## config.mk

```make
export PLATFORM = ihp-sg13g2
export DESIGN_NAME = channel_arbiter
export DESIGN_NICKNAME = d
export VERILOG_FILES = /design/src/rtl/channel_arbiter.sv
export SDC_FILE = /design/constraint.sdc
export NUM_CORES = 1
export LEC_CHECK = 0
export BUFFER_PORTS_ARGS = -buffer_cell sg13g2_buf_2
export CAP_MARGIN = 20
export CORE_MARGIN = 25
export CORE_UTILIZATION = 46
export DETAILED_ROUTE_END_ITERATION = 10
export PLACE_DENSITY = 0.79
export SETUP_SLACK_MARGIN = 0.5
export SLEW_MARGIN = 40
export SYNTH_ARGS = -nofsm -noshare
export SYNTH_HDL_FRONTEND = slang
export SYNTH_SLANG_ARGS = --single-unit
```

## constraint.sdc

```tcl
create_clock -name clk -period 0.95 [get_ports clk]
set_input_delay 0.19 -clock clk [delete_from_list [all_inputs] [get_ports clk]]
set_output_delay 0.19 -clock clk [all_outputs]
set_load 0.03 [all_outputs]
```

## src/rtl/channel_arbiter.sv

```systemverilog
// channel_arbiter: round-robin sharing of one channel subchannel between NUM_REQ host requesters.
// Optional macro CHANNEL_ARB_TIMEOUT_EN adds a busy watchdog that pulses chan_stop once per operation.
module channel_arbiter #(
    parameter int NUM_REQ        = 4,
    parameter int ID_W           = 2,
    parameter int START_WAIT     = 8,
    parameter int TIMEOUT_CYCLES = 5000000
) (
    input  logic                 clk,
    input  logic                 reset_n,
    input  logic [NUM_REQ-1:0]   req_valid,
    output logic [NUM_REQ-1:0]   req_ready,
    input  logic [8*NUM_REQ-1:0] req_addr,
    input  logic [8*NUM_REQ-1:0] req_command,
    output logic                 done_valid,
    output logic [ID_W-1:0]      done_id,
    output logic [1:0]           done_cc,
    output logic [7:0]           done_status,
    output logic                 done_status_seen,
    output logic                 done_timed_out,
    output logic [7:0]           chan_addr,
    output logic [7:0]           chan_command,
    output logic                 chan_start,
    output logic                 chan_stop,
    input  logic                 chan_active,
    input  logic [1:0]           chan_condition_code,
    input  logic [7:0]           chan_status_tdata,
    input  logic                 chan_status_tvalid,
    input  logic                 chan_request,
    output logic                 attention
);
    localparam int WW = $clog2(START_WAIT + 1);

    typedef enum logic [2:0] {IDLE, ARB, START, WAIT_ACT, BUSY, DONE} state_t;

    state_t          state;
    logic [ID_W-1:0] last;
    logic [ID_W-1:0] win;
    logic [WW-1:0]   wcnt;
    logic [7:0]      status;
    logic            status_seen;
    logic            timed_out;
`ifdef CHANNEL_ARB_TIMEOUT_EN
    logic [31:0]     tcnt;
`endif

    if (ID_W != $clog2(NUM_REQ) || START_WAIT < 1 || TIMEOUT_CYCLES < 1) begin : g_bad_params
        $error("channel_arbiter: ID_W must equal clog2(NUM_REQ) and wait limits must be positive");
    end

    // Winner: first requesting index after the last grant, wrapping modulo NUM_REQ.
    always_comb begin
        logic [ID_W-1:0] idx;
        idx = last;
        win = last;
        for (int i = NUM_REQ; i >= 1; i--) begin
            idx = ID_W'((int'(last) + i) % NUM_REQ);
            if (req_valid[idx]) win = idx;
        end
    end

    // Operation sequencer: arbitrate, start the channel, supervise it and report completion.
    always_ff @(posedge clk) begin
        if (!reset_n) begin
            state            <= IDLE;
            last             <= ID_W'(NUM_REQ - 1);
            wcnt             <= '0;
            status           <= '0;
            status_seen      <= 1'b0;
            timed_out        <= 1'b0;
            req_ready        <= '0;
            done_valid       <= 1'b0;
            done_id          <= '0;
            done_cc          <= '0;
            done_status      <= '0;
            done_status_seen <= 1'b0;
            done_timed_out   <= 1'b0;
            chan_addr        <= '0;
            chan_command     <= '0;
            chan_start       <= 1'b0;
            chan_stop        <= 1'b0;
            attention        <= 1'b0;
`ifdef CHANNEL_ARB_TIMEOUT_EN
            tcnt             <= '0;
`endif
        end else begin
            req_ready  <= '0;
            done_valid <= 1'b0;
            chan_start <= 1'b0;
            chan_stop  <= 1'b0;
            case (state)
                IDLE: begin
                    attention <= chan_request;
                    if (|req_valid && !chan_active) state <= ARB;
                end
                ARB: begin
                    if (|req_valid) begin
                        req_ready    <= NUM_REQ'(1) << win;
                        chan_addr    <= 8'(req_addr >> {win, 3'b000});
                        chan_command <= 8'(req_command >> {win, 3'b000});
                        last         <= win;
                        status       <= '0;
                        status_seen  <= 1'b0;
                        timed_out    <= 1'b0;
                        state        <= START;
                    end else begin
                        state <= IDLE;
                    end
                end
                START: begin
                    chan_start <= 1'b1;
                    wcnt       <= '0;
                    state      <= WAIT_ACT;
                end
                WAIT_ACT: begin
                    if (chan_active) begin
                        state <= BUSY;
`ifdef CHANNEL_ARB_TIMEOUT_EN
                        tcnt  <= '0;
`endif
                    end else if (wcnt == WW'(START_WAIT - 1)) begin
                        done_valid       <= 1'b1;
                        done_id          <= last;
                        done_cc          <= 2'd2;
                        done_status      <= status;
                        done_status_seen <= status_seen;
                        done_timed_out   <= timed_out;
                        state            <= DONE;
                    end else begin
                        wcnt <= wcnt + 1'b1;
                    end
                end
                BUSY: begin
                    if (chan_status_tvalid) begin
                        status      <= chan_status_tdata;
                        status_seen <= 1'b1;
                    end
                    if (!chan_active) begin
                        done_valid       <= 1'b1;
                        done_id          <= last;
                        done_cc          <= chan_condition_code;
                        done_status      <= chan_status_tvalid ? chan_status_tdata : status;
                        done_status_seen <= status_seen | chan_status_tvalid;
                        done_timed_out   <= timed_out;
                        state            <= DONE;
                    end
`ifdef CHANNEL_ARB_TIMEOUT_EN
                    else if (!timed_out) begin
                        if (tcnt == 32'(TIMEOUT_CYCLES - 1)) begin
                            chan_stop <= 1'b1;
                            timed_out <= 1'b1;
                        end else begin
                            tcnt <= tcnt + 1'b1;
                        end
                    end
`endif
                end
                DONE: state <= IDLE;
                default: state <= IDLE;
            endcase
        end
    end
endmodule

```

==> results.json, run 1 <==
{
  "layout-drive-gt1-share_pct": 48.6,
  "outcome": "complete, but fails checks",
  "synth-seq-cells": 54,
  "final_hold_viol_count": 0,
  "fin_hold_ws_ps": 178,
  "p_per_area_mw_per_mm2": 610,
  "cts_tree": "done",
  "p_leak_uw": 0.214,
  "pin_count": 121,
  "critPathLaunch": "last[1]$_SDFFE_PN1P_",
  "crit_slowest_cell": "dfrbpq_2",
  "syn_avg_cell_area_sq_um": 17.9,
  "fin_nets": 651,
  "setup_viol": 47,
  "core_sq_mm": 0.0108,
  "numCtsBuffers": 9,
  "vdd_drop_max_mv": 6.38,
  "tapCellCount": 0,
  "syn2layout_area_growth_pct": 70.4,
  "clock_sinks": 54,
  "start_util_pct": 48.4,
  "worst-endpoint-required_ps": 1070,
  "root_buffer": "buf_4",
  "critPathKind": "register to register",
  "clockBufferDepth": 2,
  "drtIter0Drc": 220,
  "max_stage_delay_ps": 220,
  "end_kind": "register",
  "final_common_cell": "buf_2",
  "grt-ovfl-total": 0,
  "synth-seq-area-share_pct": 50.7,
  "diodes": 0,
  "worst-path-buf-inv": 2,
  "antenna_found_initial": 0,
  "grt_max_degree": 9,
  "yosysTopAreaCell": "dfrbpq_1",
  "min-delay-start": "chan_condition_code[0]",
  "start_kind": "register",
  "drtPass1Iterations": 4,
  "rows": 27,
  "drtAntennaViolNets": 0,
  "final_cell_count_no_fill": 572,
  "via_per_inst": 5.10,
  "maxCapViolations": 0,
  "dp.cells": 511,
  "path_clk_slew_ps": 50,
  "path_delay_family": "simple AND/OR/NAND/NOR gates",
  "mostFrequentLayoutCells": "95 x buf_2, 72 x buf_1, 57 x buf_8, 54 x tiehi",
  "synth.distinct_cells": 30,
  "crit_fanout": 7,
  "r2r-start": "last[1]$_SDFFE_PN1P_",
  "worst_pin_slew_ps": 222,
  "hold_buffers": 0,
  "yosysWarnings": 1,
  "drv_fanout": 0,
  "die-area_sq_mm": 0.0245,
  "min_period_ps": 1140,
  "slew_viol_final": 0,
  "rsz0062_at_grt": "true",
  "fmax_mhz": 879,
  "cp.arrival_ps": 1260,
  "clock_latency_ps": 230,
  "skew_ps": 9.78,
  "dp_hpwl_um": 10500,
  "violations": "setup timing",
  "maxSlewHeadroom_pct": 91.2,
  "remaining_drc_errors": 0,
  "netlist_top_cells_area": "dfrbpq_1 51%, mux2_1 14%, nor2_1 4.2%",
  "routed_wl_um": 14900,
  "mappedNetlistArea_sq_mm": 0.00522,
  "worstPathCellList": "nor3_1, or3_1, buf_1, buf_8, mux2_1, a22oi_1, nand2_1",
  "htree_num_levels": 3,
  "synth_top_area_share_pct": 50.7,
  "die_w_um": 156,
  "port_buffers": 118,
  "die_y_um": 156,
  "grtUsageTotal_pct": 7.97,
  "vias": 2920,
  "grt_pass1_vias": 2966,
  "fin_ws_ps": -187,
  "routedWlPerCell_um": 26.0,
  "grt_first_pass_wirelength_um": 21400,
  "hold_class": "primary input to register",
  "synth_cells": 291,
  "fin_crit_sh_pct": 120,
  "gp_congestion": 0.584
}
[registers in the layout, summed over array words and instances, names as in the netlist]
name,count
done_valid,1
done_status_seen,1
req_ready,4
status_seen,1
attention,1
wcnt,4
last,2
chan_command,8
chan_addr,8
done_id,2
state,3
status,8
done_status,8
chan_start,1
done_cc,2
[final cells by class]
class,instances,area [sq um]
clock buffer,13,160
clock inverter,2,10.9
fill,399,1890
inverter,8,76.2
multi-input combinational,210,2530
sequential,54,2720
tie,56,406
timing repair buffer,229,2980
[through the flow]
step	setup slack [ps]	TNS (ps)	cell area [sq um]	power [uW]	util, %
2_1_floorplan	-65.2	-1100	5800	3880	-
3_3_place_gp	-219	-5460	7150	4170	66.3
3_5_place_dp	-257	-6570	7150	4180	66.3
4_1_cts	-157	-3260	8570	5320	79.5
5_1_grt	-278	-9330	8890	5620	82.5
6_report	-187	-5480	8890	5420	82.5
[worst reg2reg max path, delay by kind of cell, from the launching register on]
family	cells	stage delay [ps]
muxes	1	170
AOI/OAI and AO/OA	1	80
and+or+nand+nor	3	370
buffers and inverters	2	190
DFF	1	220
[what timing repair did]
action	in CTS	in global routing
setup buffers	32	14
endpoints found under the setup margin	90	90
gates resized for setup	163	35
pin swaps	44	21
[metal layers]
metal / vias to the layer above / global-route usage [%] / wire, um
Metal5: - / 0 / 0
Metal4: 0 / 0 / 635
Metal3: 80 / 12.2 / 6380
Metal2: 1298 / 20.6 / 7860
Metal1: 1542 / - / -
[cell families (layout without fill, tap and decap cells)]
group / Yosys count / count (layout) / share of synthesized area (%)
flip-flops: 54 / 54 / 50.7
other: 2 / 56 / 0.278
AND/OR/NAND/NOR: 127 / 127 / 21.2
multiplexers: 41 / 41 / 14.3
buffers and inverters: 25 / 252 / 5.53
AO/OA/AOI/OAI: 42 / 42 / 8.02
[path summary, 6_finish.rpt]
kind,slack (ps),depth (start not counted),to
min,180,3,done_cc[0]$_SDFFE_PN0P_
max,-190,7,chan_addr[3]$_SDFFE_PN0P_
max reg2reg,-190,7,chan_addr[3]$_SDFFE_PN0P_
min reg2reg,310,2,wcnt[3]$_SDFFE_PN0P_
[Yosys cell counts]
| library cell | count |
|---|---|
| nand4_1 | 1 |
| buf_4 | 1 |
| a22oi_1 | 18 |
| mux2_1 | 41 |
| a21oi_2 | 1 |
| buf_16 | 1 |
| a21oi_1 | 15 |
| buf_8 | 4 |
| nand3b_1 | 4 |
| nor4_2 | 1 |
| nand2_1 | 27 |
| and2_1 | 14 |
| nand2b_1 | 19 |
| buf_2 | 6 |
| nor4_1 | 1 |
| or3_1 | 1 |
| buf_1 | 5 |
| nor2b_2 | 2 |
| nor2_1 | 30 |
| tielo | 1 |
| nor2b_1 | 3 |
| o21ai_1 | 8 |
| dfrbpq_1 | 54 |
| nor2_2 | 3 |
| nor3_1 | 17 |
| inv_1 | 8 |
| and3_1 | 2 |
| tiehi | 1 |
| nand2_2 | 1 |
| nand3_1 | 1 |
[where the power goes]
group	switching (uW)	internal (uW)
combinational	504	721
clock	495	403
sequential	65.4	3230
total	1060	4350
Power figures use the tool's default switching activity.
==> run 2, diff against run 1 <==
--- a/config.mk
+++ b/config.mk
@@ -11,6 +11,7 @@
 export CORE_UTILIZATION = 46
 export DETAILED_ROUTE_END_ITERATION = 10
 export PLACE_DENSITY = 0.79
+export REMOVE_ABC_BUFFERS = 1
 export SETUP_SLACK_MARGIN = 0.5
 export SLEW_MARGIN = 40
 export SYNTH_ARGS = -nofsm -noshare
==> run 2 against run 1 <==
  * The flow still finishes with violations (setup timing)
  * Die area is the same
  * Global-route usage increased by 0.21 points
  * Combinational power shrank 5%
  * Clock power is 6.9% lower
  * Register-to-register slack got worse by 50 ps
  * Critical path depth grew 1
  * Clock skew shrank 3.8 ps
  * Final area down 2.5%
  * First-iteration DRC count shrank 22%
  * Via count rose by 2.4%
  * Highest routed layer unchanged
==> results.json, run 2 (synthesis results as in run 1) <==
{
  "outcome": "complete, but fails checks",
  "violations": "setup timing",
  "rows": 27,
  "clkPwrFrac_pct": 15.8,
  "syn2layout_area_growth_pct": 66.2,
  "rsz0062_at_grt": "true",
  "hold_class": "primary input to register",
  "critPathKind": "register to register",
  "p_switching_uw": 1050,
  "fin_nets": 652,
  "end_kind": "register",
  "port_buffers": 118,
  "pin_count": 121,
  "gp_congestion": 0.575,
  "vias": 2990,
  "power.internal_uw": 4250,
  "die_y_um": 156,
  "fin_ws_ps": -235,
  "start_util_pct": 48.4,
  "combinationalPowerShare_pct": 21.9,
  "drtIter0Drc": 171,
  "hold_buffers": 0,
  "min_period_ps": 1180,
  "core_sq_mm": 0.0108,
  "crit_fanout": 5,
  "clock_latency_ps": 230,
  "drtPass1Iterations": 4,
  "grtUsageTotal_pct": 8.18,
  "antenna_found_initial": 0,
  "die-area_sq_mm": 0.0245,
  "vdd_drop_max_mv": 11.5,
  "die_w_um": 156,
  "slew_viol_final": 0,
  "p_per_area_mw_per_mm2": 611,
  "clockBufferDepth": 2,
  "r2r_slack_ps": -230,
  "final_hold_viol_count": 0,
  "setup_viol": 51,
  "worst-endpoint-required_ps": 1070,
  "remaining_drc_errors": 0,
  "seqPwrFrac_pct": 62.3,
  "skew_ps": 5.99,
  "clock_sinks": 54,
  "cts_tree": "done",
  "r2r_cells": 8,
  "r2r-end": "chan_command[4]$_SDFFE_PN0P_",
  "path_clk_slew_ps": 50,
  "final_util_pct": 80.4,
  "maxCapViolations": 0,
  "grt_first_pass_wirelength_um": 21600,
  "via_per_inst": 5.25,
  "start_kind": "register",
  "maxSlewHeadroom_pct": 89.6,
  "tapCellCount": 0,
  "holdPathEnd": "done_cc[0]$_SDFFE_PN0P_",
  "fin_crit_sh_pct": 125,
  "fin_hold_ws_ps": 148,
  "dp_hpwl_um": 11000,
  "mostFrequentLayoutCells": "100 x buf_2, 68 x buf_1, 57 x buf_8, 54 x tiehi, 41 x mux2_1",
  "fmax_mhz": 844,
  "min-delay-start": "chan_condition_code[0]",
  "numCtsBuffers": 9,
  "fill_cells": 394,
  "worst_pin_slew_ps": 261,
  "diodes": 0,
  "swShare_pct": 19.8,
  "final_common_cell": "buf_2",
  "grt_pass1_vias": 3060,
  "r2r-start": "last[1]$_SDFFE_PN1P_",
  "routedWlPerCell_um": 27.3,
  "drtAntennaViolNets": 0,
  "p_leak_uw": 0.226,
  "root_buffer": "buf_4",
  "holdPathStages": 3,
  "cp.arrival_ps": 1300,
  "drv_fanout": 0,
  "grt-ovfl-total": 0,
  "routed_wl_um": 15500,
  "grt_max_degree": 9,
  "htree_num_levels": 3,
  "layout-drive-gt1-share_pct": 47.6
}
[run 2: layout make-up]
class	instances	area, sq um	share of cell area (%)
Multi-Input combinational cell	210	2500	28.8
Inverter	8	56.2	0.649
Tie cell	56	406	4.69
Timing Repair Buffer	230	2850	32.9
Sequential cell	54	2720	31.4
Clock buffer	9	131	1.51
Clock inverter	2	10.9	0.126
[run 2: through the flow]
stage,setup slack [ps],total power (uW),std cells,cell area (sq um),setup TNS (ps)
CTS,-191,5200,555,8320,-4480
finish,-235,5300,569,8670,-7000
global placement,-278,4130,513,7060,-7870
detailed placement,-323,4160,513,7060,-9470
global route,-299,5490,569,8670,-10010
floorplan,-533,3770,328,5360,-13390
[run 2: worst max-delay path, stage by stage, from the launching register on]
cell,delay (ps)
dfrbpq_2,220
buf_2,100
inv_1,70
nand2_1,80
a22oi_1,190
nand2_2,160
buf_2,110
nand2b_1,90
nand2_1,60
[run 2: power groups by stage]
stage / logic (uW) / registers, uW / clock network [uW]
global placement: 839 / 3290 / 0
global route: 1240 / 3300 / 950
detailed placement: 860 / 3300 / 0
floorplan: 396 / 3370 / 0
CTS: 1060 / 3290 / 854
finish: 1160 / 3300 / 837
[run 2: timing repair]
action / CTS / global route
setup buffers: 31 / 14
resized for setup: 154 / 52
hold endpoints to repair: 0 / 0
pin swaps: 35 / 22
setup endpoints to repair: 90 / 90
[run 2: routing by layer]
layer	track usage, %	routed length, um	vias up	share of wire, %
Metal4	0.641	756	0	4.9
Metal3	11.8	5910	113	38
Metal1	-	-	1539	-
Metal2	21.5	8840	1338	57
Metal5	0	0	-	0
[run 2: how the worst max path moves through the flow]
stage	startpoint	to	slack [ps]	cells past startpoint
after floorplan	last[1]$_SDFFE_PN1P_	chan_command[6]$_SDFFE_PN0P_	-530	6
after global placement	req_valid[3]	chan_addr[7]$_SDFFE_PN0P_	-280	8
after detailed placement	req_valid[3]	chan_command[4]$_SDFFE_PN0P_	-320	8
after CTS	last[0]$_SDFFE_PN1P_	chan_command[6]$_SDFFE_PN0P_	-190	7
after global routing	last[1]$_SDFFE_PN1P_	chan_command[4]$_SDFFE_PN0P_	-300	8
final	last[1]$_SDFFE_PN1P_	chan_command[4]$_SDFFE_PN0P_	-230	8
